--- src/rtl/fifo_wr_arbiter.sv ---
// Round-robin arbiter sharing the async FIFO write port between NREQ producers (wclk domain).
// Optional burst lock-in via `FIFO_ARB_BURST_EN (up to MAX_BURST back-to-back writes per grant).
module fifo_wr_arbiter #(
    parameter int NREQ      = 4,
    parameter int DSIZE     = 6,
    parameter int MAX_BURST = 4,
    parameter int CNTW      = 16,
    localparam int IDW      = $clog2(NREQ)
) (
    input  logic                  clk,
    input  logic                  rst,
    input  logic [NREQ-1:0]       req,
    input  logic [NREQ*DSIZE-1:0] req_data,
    input  logic                  wfull,
    output logic [NREQ-1:0]       ack,
    output logic                  winc,
    output logic [DSIZE-1:0]      wdata,
    output logic [IDW-1:0]        gnt_id,
    output logic [CNTW-1:0]       wr_cnt
);

    logic [IDW-1:0]   ptr_q, ptr_d;
    logic [IDW-1:0]   gnt_id_q, gnt_id_d;
    logic [CNTW-1:0]  wr_cnt_q, wr_cnt_d;
    logic [IDW-1:0]   sel, sel_nxt;
    logic             found, fire;
    logic [DSIZE-1:0] data_a [NREQ];

    for (genvar g = 0; g < NREQ; g++) begin : g_unpack
        assign data_a[g] = req_data[g*DSIZE +: DSIZE];
    end

    // Rotating priority scan starting at ptr_q, wrapping modulo NREQ.
    always_comb begin
        int s;
        sel   = '0;
        found = 1'b0;
        s     = 0;
        for (int k = 0; k < NREQ; k++) begin
            s = int'(ptr_q) + k;
            if (s >= NREQ) s = s - NREQ;
            if (!found && req[s[IDW-1:0]]) begin
                found = 1'b1;
                sel   = s[IDW-1:0];
            end
        end
    end

    assign sel_nxt = (sel == IDW'(NREQ-1)) ? '0 : sel + IDW'(1);
    assign fire    = found & ~wfull & ~rst;
    assign ack     = fire ? (NREQ'(1) << sel) : '0;
    assign winc    = fire;
    assign wdata   = fire ? data_a[sel] : '0;
    assign gnt_id  = gnt_id_q;
    assign wr_cnt  = wr_cnt_q;

`ifdef FIFO_ARB_BURST_EN
    localparam int BW = $clog2(MAX_BURST + 1);
    logic [BW-1:0] burst_q, burst_d, cur;
`endif

    always_comb begin
        ptr_d    = ptr_q;
        gnt_id_d = gnt_id_q;
        wr_cnt_d = wr_cnt_q;
`ifdef FIFO_ARB_BURST_EN
        burst_d  = burst_q;
        cur      = '0;
`endif
        if (fire) begin
            gnt_id_d = sel;
            wr_cnt_d = wr_cnt_q + CNTW'(1);
`ifdef FIFO_ARB_BURST_EN
            // A new grantee starts a fresh burst; the lock holds ptr on the winner.
            cur = (sel == gnt_id_q) ? burst_q : '0;
            if (int'(cur) + 1 < MAX_BURST) begin
                ptr_d   = sel;
                burst_d = cur + BW'(1);
            end else begin
                ptr_d   = sel_nxt;
                burst_d = '0;
            end
`else
            ptr_d = sel_nxt;
`endif
        end
    end

    always_ff @(posedge clk or posedge rst) begin
        if (rst) begin
            ptr_q    <= '0;
            gnt_id_q <= '0;
            wr_cnt_q <= '0;
`ifdef FIFO_ARB_BURST_EN
            burst_q  <= '0;
`endif
        end else begin
            ptr_q    <= ptr_d;
            gnt_id_q <= gnt_id_d;
            wr_cnt_q <= wr_cnt_d;
`ifdef FIFO_ARB_BURST_EN
            burst_q  <= burst_d;
`endif
        end
    end

`ifndef SYNTHESIS
    a_ack_onehot0 : assert property (@(posedge clk) disable iff (rst) $onehot0(ack));
    a_winc_ack    : assert property (@(posedge clk) disable iff (rst) winc == |ack);
`endif

endmodule

--- config.mk ---
export PLATFORM = asap7
export DESIGN_NAME = fifo_wr_arbiter
export DESIGN_NICKNAME = d
export VERILOG_FILES = /design/src/rtl/fifo_wr_arbiter.sv
export SDC_FILE = /design/constraint.sdc
export NUM_CORES = 1
export LEC_CHECK = 0
export ABC_AREA = 1
export CORE_AREA = 2.5 2.5 10 10.2
export CORNER = BC
export DETAILED_ROUTE_END_ITERATION = 8
export DIE_AREA = 0 0 12.5 12.7
export DONT_BUFFER_PORTS = 1
export PLACE_DENSITY = 0.76
export SYNTH_ARGS = -nofsm -noshare
export SYNTH_HDL_FRONTEND = slang
export SYNTH_SLANG_ARGS = --single-unit
--- constraint.sdc ---
# times in ps, capacitances in fF
create_clock -name clk -period 410 [get_ports clk]
set_clock_uncertainty 20 [all_clocks]
set_input_delay 82 -clock clk [delete_from_list [all_inputs] [get_ports clk]]
set_output_delay 82 -clock clk [all_outputs]
set_load 5 [all_outputs]
==> metrics.md, run 1 <==
| Metric | Value |
|---|---|
| Combined global-route utilization of all metal layers | `about 4.5%` |
| CP Cell Sequence | `BUFx3 > NAND2x1 > NAND2x1 > NOR2x1 > NOR2x1 > NAND3x1 > BUFx3 > AOI21x1 > OAI21x1 > AOI21x1` |
| Crit path depth | `10` |
| Number of library cell types mapped by synthesis | `33` |
| Length of routed wiring on M2 | `207 um` |
| Number of DRC violations after detailed routing | `0` |
| Critical path buffers and inverters | `2` |
| Total Routed Length | `roughly 590 um` |
| Post-synthesis average cell area | `about 0.12 um^2` |
| Outcome | `completed` |
| Critical Path Start Type | `flop` |
| Largest stage delay on the critical path | `55 ps` |
| Iteration-0 DRC Markers | `21` |
| Detailed placement HPWL | `512 um` |
| Clock insertion delay at the later pin of the skew report | `between 30 and 40 ps` |
| Most used standard cell by instance count after synthesis | `INVx1` |
| Crit Reg-Reg Startpoint | `ptr_q[0]$_DFFE_PP0P_` |
| Clock-pin slew on the worst setup and hold paths | `between 20 and 30 ps` |
| Static Leak | `~16 nW` |
| Critical path required time | `308 ps` |
| Number of buffers added on ports | `0` |
| FMAX | `between 2 and 3 GHz` |
| Maximum ir drop on the vdd rail | `around 4500 uV` |
| Timing endpoint of the critical path | `wdata[0]` |
| Largest fanout of any net on the critical path | `11` |
| Setup repair after global routing missed its margin | `false` |
| Warnings from Yosys | `1` |
| Critical path class | `flop to primary output` |
| Residual antenna-violating net count after detailed routing | `0` |
| Max Cap Viol | `0` |
| Final hold viol count | `0` |
| # setup viols final | `0` |
| Endpoint of the worst-slack reg-to-reg timing path | `wr_cnt[4]$_DFFE_PP0P_` |
| Root buffer cell | `BUFx2` |
| Top Ports | `60` |
| Final worst path period share | `between 90 and 100%` |
| Clock tree from TritonCTS | `done` |
| Final worst-path setup slack | `approximately 15 ps` |
| Placed cell areas | `approximately 32 um^2` |
| Die area | `roughly 160 um^2` |
| Worst slew margin | `between 70% and 80%` |
| Horizontal extent of the die | `~13 um` |
| Post-place setup slack | `about 47 ps` |
| Flip-flop and latch count after synthesis | `20` |
| Final design area excluding fillers | `between 30 and 40 um^2` |
| Initial Utilization | `between 50% and 60%` |
| Cell taking the most area after synthesis | `DFFASRHQNx1` |
| Synth-to-layout area growth | `8.47%` |
| Routability congestion estimate | `0.538` |
| Antenna Cells | `0` |
| Leading post-synthesis cells by cell area | `DFFASRHQNx1 (26%), AOI21x1 (13%), OAI21x1 (11%)` |
| M3 Wirelength | `257 um` |
| Crit-path slowest cell | `DFFASRHQNx1` |
| Setup TNS after final layout | `0 ps` |
| Post-layout total power | `0.701 mW` |
| Number of max-slew violations in the final report | `0` |
| Post-layout nets | `a little over 300` |
| Fraction of final layout cells sized beyond drive strength 1 | `around a fifth` |
| Clock period minus worst slack | `between 300 and 400 ps` |
| Clock H-tree levels | `1` |
| Row count | `27` |
| Power density relative to cell area | `21800 nW/um^2` |
| Yosys top cell area share | `about a quarter` |
| Length of routed M4 wiring | `a little under 100 um` |
| Family of cells with the greatest summed delay on the critical path | `simple AND/OR/NAND/NOR gates` |
| Least-Margin Pin Slew | `roughly 64 ps` |
| First-pass GRT wire length | `945 um` |
| Number of global-route vias before repair | `about 1900` |
| Drt wl/cell | `roughly 1.8 um` |
| Maximum number of pins on one net before global-route repair | `21` |
| Minimum setup slack among reg-to-reg paths | `between 100 and 150 ps` |
| Crit path launch | `ptr_q[0]$_DFFE_PP0P_` |
| Number of buffers created by CTS | `3` |
| Number of instances in the synthesized netlist | `248` |
| Post-cts hold buffer count | `0` |
| Sequential-to-total area share from yosys stat | `between 20% and 30%` |
| Die Height | `around 13 um` |
| Core Footprint | `54.3 um^2` |
| Initial DRT Pass Iterations | `4` |
| Vias per cell | `between 6 and 7` |
| Commonest register cell after synthesis | `DFFASRHQNx1` |
| Number of cell instances on the worst register-to-register path | `11` |
| Vias | `approximately 2000` |
| Endpoint kind of the worst setup timing path | `primary output` |
| Worst min path class | `flop to flop` |
| Signal arrival time at the worst endpoint | `293 ps` |
| Post-synthesis async set-or-reset flop share | `100%` |
| Number of buffers on the longest clock path | `2` |
| Overall overflow remaining after global route | `0` |
| Clock sinks | `20` |
| Post-Syn Area | `just under 30 um^2` |
| Commonest cells in the synthesized netlist | `INVx1 (51), AOI21x1 (33), OAI21x1 (29), NOR2x1 (25), DFFASRHQNx1 (20)` |
[metrics by stage]
stage | hold slack [ps] | util, % | std cells
2_1_floorplan | 16.9 | - | 267
3_3_place_gp | 18.0 | 58.1 | 318
3_5_place_dp | 18.1 | 58.1 | 318
4_1_cts | 18.5 | 58.6 | 322
5_1_grt | 20.4 | 59.1 | 324
6_report | 18.1 | 59.1 | 324
[what timing repair did]
action | 4_1_cts | 5_1_grt
setup buffers | 0 | 2
endpoints found under the setup margin | 0 | 10
hold endpoints to repair | 0 | 0
gates resized for setup | 0 | 1
[metal layers]
layer  global-route usage (%)  up-vias
M1                          -      793
M2                       8.81     1039
M3                       8.22      102
M4                       4.01       27
M5                       1.39        2
M6                          0        0
M7                          0        -
[cell type report]
| type | count | area [um^2] |
|---|---|---|
| Timing Repair Buffer | 8 | 0.758 |
| Clock inverter | 1 | 0.0729 |
| Sequential cell | 20 | 7.58 |
| Clock buffer | 3 | 0.219 |
| Tie cell | 20 | 0.875 |
| Inverter | 54 | 2.51 |
| Multi-Input combinational cell | 164 | 18.5 |
| Tap cell | 54 | 1.57 |
| Fill cell | 314 | 22.2 |
[logic make-up (layout without fill, tap and decap cells)]
group,count (synthesis),in the layout,share of synthesized area (%)
other,1,20,0.148
and+or+nand+nor,77,77,27.1
AOI/OAI and AO/OA,74,74,28.1
xor gates and xnor gates,13,13,7.14
buffers and inverters,63,66,11.9
DFF,20,20,25.6
[cells in the final DEF (no fill, tap or decap), drive strengths merged]
cell type / netlist / layout
OR4: 2 / 2
AND3: 3 / 3
AND2: 10 / 10
OR2: 1 / 1
XNOR2: 1 / 1
OA21: 3 / 3
OAI21: 29 / 29
NOR3: 2 / 2
NAND3: 3 / 3
INV: 54 / 55
AO21: 9 / 9
BUF: 9 / 11
TIEHI: 1 / 20
NOR2: 31 / 31
XOR2: 12 / 12
NAND2: 21 / 21
AND4: 4 / 4
AOI21: 33 / 33
DFFASRHQN: 20 / 20
[how the worst min path moves through the flow]
| stage | endpoint | start | depth (start not counted) | slack, ps |
|---|---|---|---|---|
| final | wr_cnt[15]$_DFFE_PP0P_ | wr_cnt[15]$_DFFE_PP0P_ | 1 | 18 |
| after detailed placement | wr_cnt[15]$_DFFE_PP0P_ | wr_cnt[15]$_DFFE_PP0P_ | 1 | 18 |
| after global routing | wr_cnt[15]$_DFFE_PP0P_ | wr_cnt[15]$_DFFE_PP0P_ | 1 | 20 |
| after global placement | wr_cnt[15]$_DFFE_PP0P_ | wr_cnt[15]$_DFFE_PP0P_ | 1 | 18 |
| after floorplan | wr_cnt[15]$_DFFE_PP0P_ | wr_cnt[15]$_DFFE_PP0P_ | 1 | 17 |
| after CTS | wr_cnt[15]$_DFFE_PP0P_ | wr_cnt[15]$_DFFE_PP0P_ | 1 | 18 |
[power by group]
part	leakage, nW	total [mW]	switching (mW)	internal [mW]
combinational	13.6	0.535	0.364	0.170
clock	0.179	0.0357	0.0243	0.0114
sequential	2.28	0.131	0.0292	0.102
total	16.0	0.701	0.418	0.283
[sequential cells by signal, indices dropped and copies added (netlist names)]
name	flops
gnt_id	2
ptr_q	2
wr_cnt	16
Power figures use the tool's default switching activity.
==> inputs of run 2 (changes only) <==
GPL_TIMING_DRIVEN = 0   (was not set)
REMOVE_ABC_BUFFERS = 1   (was not set)
==> run 2 against run 1 <==
  * Utilization about the same
  * Setup slack worse by 1.9 ps
  * Combinational power up 2%
  * Clock-buffer cell count is 1 higher
  * Clock power up 20%
  * Final cell count is 0.62% lower
  * Global-route usage is essentially flat
  * Sequential power barely moved
  * Largest power group unchanged
  * Cell area hardly changed
  * Die area unchanged
==> metrics.md, run 2 (synthesized netlist as in run 1, its figures left out) <==
| Metric | Value |
|---|---|
| Number of buffers added on ports | `0 (unchanged)` |
| Static Leak | `15.9 nW (-0.64%)` |
| Top Ports | `60 (unchanged)` |
| Final hold viol count | `0 (unchanged)` |
| Antenna Cells | `0 (unchanged)` |
| Root buffer cell | `BUFx2` |
| FMAX | `2.52 GHz (-0.49%)` |
| Initial Utilization | `54.5% (unchanged)` |
| Largest fanout of any net on the critical path | `19 (+8)` |
| Least-Margin Pin Slew | `144 ps (+80.1 ps)` |
| Worst slew margin | `55.0% (-25 points)` |
| Number of max-slew violations in the final report | `0 (unchanged)` |
| Post-place setup slack | `-38.2 ps (-85.2 ps)` |
| Number of DRC violations after detailed routing | `0 (unchanged)` |
| Drt wl/cell | `1.84 um (+0.62%)` |
| Synth-to-layout area growth | `8.42% (about the same)` |
| Endpoint kind of the worst setup timing path | `primary output` |
| Fraction of final layout cells sized beyond drive strength 1 | `18.7% (-0.97 points)` |
| Outcome | `completed` |
| Layout Utilization | `59.1% (about the same)` |
| Clock H-tree levels | `1 (unchanged)` |
| Final design area excluding fillers | `32.1 um^2 (about the same)` |
| Maximum number of pins on one net before global-route repair | `22 (+4.8%)` |
| Post-layout nets | `300 (-0.66%)` |
| Flip-flop count of the largest register, all copies and words added | `16 (unchanged)` |
| Clock-pin slew on the worst setup and hold paths | `25 ps (-3 ps)` |
| Clock insertion delay at the later pin of the skew report | `34 ps (-2 ps)` |
| Launch point of the worst hold path | `wr_cnt[15]$_DFFE_PP0P_` |
| Row count | `27 (unchanged)` |
| Final-layout fill cell count | `324 (+3.2%)` |
| Combined global-route utilization of all metal layers | `4.55% (about the same)` |
| Post-layout total power | `0.719 mW (+2.5%)` |
| Overall overflow remaining after global route | `0 (unchanged)` |
| Number of global-route vias before repair | `1859 (-0.85%)` |
| Clock period minus worst slack | `397 ps (+1.94 ps)` |
| Placed cell areas | `31.0 um^2 (-1.7%)` |
| Number of buffers created by CTS | `3 (unchanged)` |
| Maximum ir drop on the vdd rail | `4490 uV (+0.79%)` |
| Critical path required time | `308 ps (about the same)` |
| Worst min path class | `flop to flop` |
| Iteration-0 DRC Markers | `24 (+14%)` |
| Detailed placement HPWL | `495 um (-3.4%)` |
| Clock tree from TritonCTS | `done` |
| Signal arrival time at the worst endpoint | `295 ps (+2 ps)` |
| Routability congestion estimate | `0.518 (-3.7%)` |
| Placed cells | `312 (-1.9%)` |
| Die area | `159 um^2 (unchanged)` |
| Setup repair after global routing missed its margin | `false` |
| Number of buffers on the longest clock path | `2 (unchanged)` |
| Core Footprint | `54.3 um^2 (unchanged)` |
| Total Routed Length | `593 um (unchanged)` |
| Final worst path period share | `96.9% (+0.47 points)` |
| First-pass GRT wire length | `937 um (-0.85%)` |
| Resize count post-CTS | `0 (unchanged)` |
| Horizontal extent of the die | `12.5 um (unchanged)` |
| Non-Filler Instances | `322 (-0.62%)` |
| Power density relative to cell area | `22400 nW/um^2 (+2.5%)` |
| Final worst-path setup slack | `12.8 ps (-1.94 ps)` |
| Area of combinational cells with multiple inputs | `18.5 um^2 (-0.31%)` |
| Highest-count cells in the layout ignoring fill and taps | `INVx1 (51), AOI21x1 (33), OAI21x1 (29)` |
| Most frequent standard cell in the layout excluding fill and tap cells | `INVx1` |
| Critical Path Start Type | `flop` |
| Crit path launch | `ptr_q[0]$_DFFE_PP0P_` |
| Residual antenna-violating net count after detailed routing | `0 (unchanged)` |
| Vias | `1969 (+0.31%)` |
| Crit Reg-Reg Startpoint | `ptr_q[0]$_DFFE_PP0P_` |
| # setup viols final | `0 (unchanged)` |
| Clock sinks | `20 (unchanged)` |
| Max Cap Viol | `0 (unchanged)` |
| Initial DRT Pass Iterations | `2 (-2)` |
| Die Height | `12.7 um (unchanged)` |
| Critical path class | `flop to primary output` |
| Sequential standard cell area | `7.58 um^2 (unchanged)` |
| Vias per cell | `6.11 (+0.93%)` |
-- run 2: per-stage QoR --
stage / hold slack (ps) / setup TNS [ps]
floorplan: 17.0 / -12.3
global placement: 17.7 / -213
detailed placement: 18.2 / -223
CTS: 18.5 / 0
global route: 19.5 / 0
finish: 18.3 / 0
-- run 2: layout make-up --
class,instances,area share (%)
Clock buffer,4,1.23
Sequential cell,20,23.6
Multi-Input combinational cell,164,57.5
Tie cell,20,2.72
Tap cell,54,4.90
Inverter,54,7.81
Timing Repair Buffer,6,2.18
-- run 2: final timing paths --
kind / slack, ps / depth (start not counted) / end
max in group asynchronous: 298 / 1 / wr_cnt[12]$_DFFE_PP0P_
max: 13 / 9 / ack[0]
min: 18 / 1 / wr_cnt[15]$_DFFE_PP0P_
max reg2reg: 84 / 12 / wr_cnt[4]$_DFFE_PP0P_
min reg2reg: 18 / 1 / wr_cnt[15]$_DFFE_PP0P_
min in group asynchronous: 45 / 1 / wr_cnt[15]$_DFFE_PP0P_
-- run 2: worst max-delay path, stage by stage (launching register included) --
cell and delay, ps:
DFFASRHQNx1 45, BUFx6f 18, BUFx6f 16, NOR2x1 13, NOR2x1 12, NOR2x1 17, NAND2x1 15, NAND3x2 37
INVx4 37, AND3x4 40
-- run 2: power by group --
group	switching, mW	internal (mW)
clock network	0.0221	0.0209
registers	0.0281	0.102
logic	0.367	0.178
-- run 2: per-layer routing --
layer  vias up  global-route usage, %  routed length, um
M7           -                      0                  0
M6           0                      0                  0
M5           0                   1.92                 42
M4          36                   2.99                 79
M3         103                   8.60                277
M2        1042                   8.81                194
M1         788                      -                  -
-- run 2: what timing repair did --
action                     in CTS  in global routing
hold buffers                    0                  0
setup endpoints to repair      11                  0
setup buffers                   6                  0
==> inputs of run 3 (changes only) <==
CORE_AREA = 2.5 2.5 11.3 11.5   (was 2.5 2.5 10 10.2)
DIE_AREA = 0 0 13.8 14   (was 0 0 12.5 12.7)
PLACE_DENSITY = 0.6   (was 0.76)
==> run 3 against run 2 <==
  * Non-clock buffer count grew 11
  * Global-route usage shrank 0.56 points
  * Die area grew 22%
  * Combinational power grew 7.9%
  * Sequential power is essentially flat
  * Critical path depth grew 1
  * Clock-buffer cell count shrank 1
  * Critical path type unchanged
  * Largest power group unchanged
  * Highest routed layer unchanged
==> metrics.md, run 3 (synthesized netlist as in run 1, its figures left out) <==
| Metric | Value |
|---|---|
| Number of cell instances on the worst register-to-register path | `12 (unchanged)` |
| Synth-to-layout area growth | `13.3%` |
| Initial DRT Pass Iterations | `2 (unchanged)` |
| Minimum setup slack among reg-to-reg paths | `117 ps (+33 ps)` |
| Die area | `193 um^2 (+22%)` |
| Antenna Cells | `0 (unchanged)` |
| Endpoint of the worst-slack reg-to-reg timing path | `wr_cnt[4]$_DFFE_PP0P_` |
| Endpoint kind of the worst setup timing path | `primary output` |
| Total Routed Length | `644 um (+8.6%)` |
| Part of the total power dissipated in the clock network | `4.8% (-1.2 points)` |
| Least-Margin Pin Slew | `141 ps (-3.42 ps)` |
| Crit path launch | `ptr_q[0]$_DFFE_PP0P_` |
| FMAX | `2.54 GHz (+1.1%)` |
| Flip-flop count of the largest register, all copies and words added | `16 (unchanged)` |
| # setup viols final | `0 (unchanged)` |
| Worst min path class | `flop to flop` |
| Power density relative to cell area | `22500 nW/um^2 (+0.44%)` |
| Outcome | `completed` |
| Iteration-0 DRC Markers | `25 (+4.2%)` |
| Fraction of power spent switching nets | `57.6% (-0.53 points)` |
| Largest fanout of any net on the critical path | `13 (-6)` |
| Critical Path Start Type | `flop` |
| Signal arrival time at the worst endpoint | `291 ps (-4 ps)` |
| Critical path class | `flop to primary output` |
| Minimum hold slack | `18.4 ps (+0.0630 ps)` |
| Clock sinks | `20 (unchanged)` |
| Net switching power | `0.434 mW (+4.1%)` |
| Die Height | `14 um (+10%)` |
| Clock H-tree levels | `1 (unchanged)` |
| Critical path required time | `308 ps (about the same)` |
| Highest-count cells in the layout ignoring fill and taps | `INVx1 (51), AOI21x1 (33), OAI21x1 (29)` |
| Most frequent standard cell in the layout excluding fill and tap cells | `INVx1` |
| Flop pwr share | `17.2% (-0.9 points)` |
| Number of buffers on the longest clock path | `2 (unchanged)` |
| Residual antenna-violating net count after detailed routing | `0 (unchanged)` |
| Maximum number of pins on one net before global-route repair | `22 (unchanged)` |
| Clock insertion delay at the later pin of the skew report | `35 ps (about the same)` |
| Power share of the combinational group | `78.1% (+2.2 points)` |
| Crit Reg-Reg Startpoint | `ptr_q[0]$_DFFE_PP0P_` |
| Static Leak | `17.1 nW (+7.6%)` |
| Clock tree from TritonCTS | `done` |
| Max Cap Viol | `0 (unchanged)` |
| Final hold viol count | `0 (unchanged)` |
| Number of max-slew violations in the final report | `0 (unchanged)` |
| Horizontal extent of the die | `13.8 um (+10%)` |
| Total internal power | `0.320 mW (+6.3%)` |
| Root buffer cell | `BUFx2` |
| Drt wl/cell | `1.88 um (+2.0%)` |
| Detailed placement HPWL | `514 um (+3.8%)` |
| Number of DRC violations after detailed routing | `0 (unchanged)` |
| Vias per cell | `5.92 (-3.3%)` |
| Number of buffers created by CTS | `3 (unchanged)` |
| Maximum ir drop on the vdd rail | `4450 uV (-1.0%)` |
| Final worst path period share | `95.8% (-1.0 points)` |
| Area of combinational cells with multiple inputs | `18.7 um^2 (+1.0%)` |
| Core Footprint | `75.6 um^2 (+39%)` |
| Vias | `2029 (+3.0%)` |
| First-pass GRT wire length | `998 um (+6.5%)` |
| Number of buffers added on ports | `0 (unchanged)` |
| Final-layout fill cell count | `424 (+31%)` |
| Clock-pin slew on the worst setup and hold paths | `28 ps (+4 ps)` |
| Clock period minus worst slack | `393 ps (-4.26 ps)` |
| Sequential standard cell area | `7.58 um^2 (unchanged)` |
| Worst slew margin | `56.0% (+1.1 points)` |
| Setup TNS after final layout | `0 ps (unchanged)` |
| Setup repair after global routing missed its margin | `false` |
| Post-layout nets | `311 (+3.7%)` |
| Fraction of final layout cells sized beyond drive strength 1 | `22.6% (+3.9 points)` |
| Timing endpoint of the critical path | `ack[3]` |
| Routability congestion estimate | `0.542 (+4.7%)` |
| Initial Utilization | `39.2% (-15 points)` |
| Combined global-route utilization of all metal layers | `3.99% (-0.56 points)` |
| Top Ports | `60 (unchanged)` |
| Overall overflow remaining after global route | `0 (unchanged)` |
| Row count | `32 (+19%)` |
| Number of global-route vias before repair | `1893 (+1.8%)` |
-- run 3: cell types whose count changed in the layout (fill, tap and decap cells not counted) --
cell     change
NAND2x1      -1
NAND2x2      +1
NAND3x1      -1
BUFx6f       +2
NAND3x2      +1
BUFx3        +9
INVx3        +1
BUFx8        -1
-- run 3: area by class of cell --
class | count | area share [%]
Clock buffer | 3 | 0.652
Tap cell | 64 | 5.56
Clock inverter | 1 | 0.217
Sequential cell | 20 | 22.6
Timing Repair Buffer | 17 | 5.30
Tie cell | 20 | 2.61
Multi-Input combinational cell | 164 | 55.6
Inverter | 54 | 7.47
-- run 3: routing by layer --
layer	GRT usage, %	vias up	routed length, um
M7	0	-	0
M6	0	0	0
M5	2.21	0	57
M4	2.60	45	80
M3	7.08	104	280
M2	7.86	1070	225
M1	-	810	-
-- run 3: worst max-delay path, stage by stage (launching register included) --
cell	delay, ps
DFFASRHQNx1	46
BUFx6f	18
BUFx6f	14
BUFx3	16
NOR2x1	12
NOR2x2	10
NAND2x1	11
NOR2x1	20
NAND3x2	38
AO21x1	36
NOR2x1	28
-- run 3: power by group through the flow --
stage | registers, mW | logic [mW] | clock network [mW]
after floorplan | 0.142 | 0.477 | 0
after global placement | 0.146 | 0.517 | 0
after detailed placement | 0.146 | 0.519 | 0
after CTS | 0.130 | 0.558 | 0.0366
after global routing | 0.132 | 0.619 | 0.0389
final | 0.130 | 0.589 | 0.0359
-- run 3: per-stage QoR --
| stage | std cells | power (mW) | utilization (%) | worst slack, ps | cell area, um^2 |
|---|---|---|---|---|---|
| floorplan | 258 | 0.618 | - | -6.15 | 29.4 |
| global route | 343 | 0.790 | 44.4 | 2.64 | 33.6 |
| detailed placement | 322 | 0.665 | 41.4 | -39.2 | 31.3 |
| CTS | 332 | 0.725 | 42.9 | 10.5 | 32.4 |
| global placement | 322 | 0.663 | 41.4 | -40.4 | 31.3 |
| finish | 343 | 0.755 | 44.4 | 17.0 | 33.6 |
-- run 3: repair_timing --
item | in CTS | in global routing
hold buffers | 0 | 0
resized for setup | 1 | 1
pin swaps | 2 | 2
endpoints found under the setup margin | 11 | 8
setup buffers | 6 | 11
-- run 3: worst min-delay path by stage --
stage                                       from                     end  depth (start not counted)  slack (ps)
after floorplan           wr_cnt[15]$_DFFE_PP0P_  wr_cnt[15]$_DFFE_PP0P_                          1          17
after global placement    wr_cnt[15]$_DFFE_PP0P_  wr_cnt[15]$_DFFE_PP0P_                          1          18
after detailed placement  wr_cnt[15]$_DFFE_PP0P_  wr_cnt[15]$_DFFE_PP0P_                          1          18
after CTS                 wr_cnt[15]$_DFFE_PP0P_  wr_cnt[15]$_DFFE_PP0P_                          1          19
after global routing      wr_cnt[15]$_DFFE_PP0P_  wr_cnt[15]$_DFFE_PP0P_                          1          19
final                     wr_cnt[15]$_DFFE_PP0P_  wr_cnt[15]$_DFFE_PP0P_                          1          18
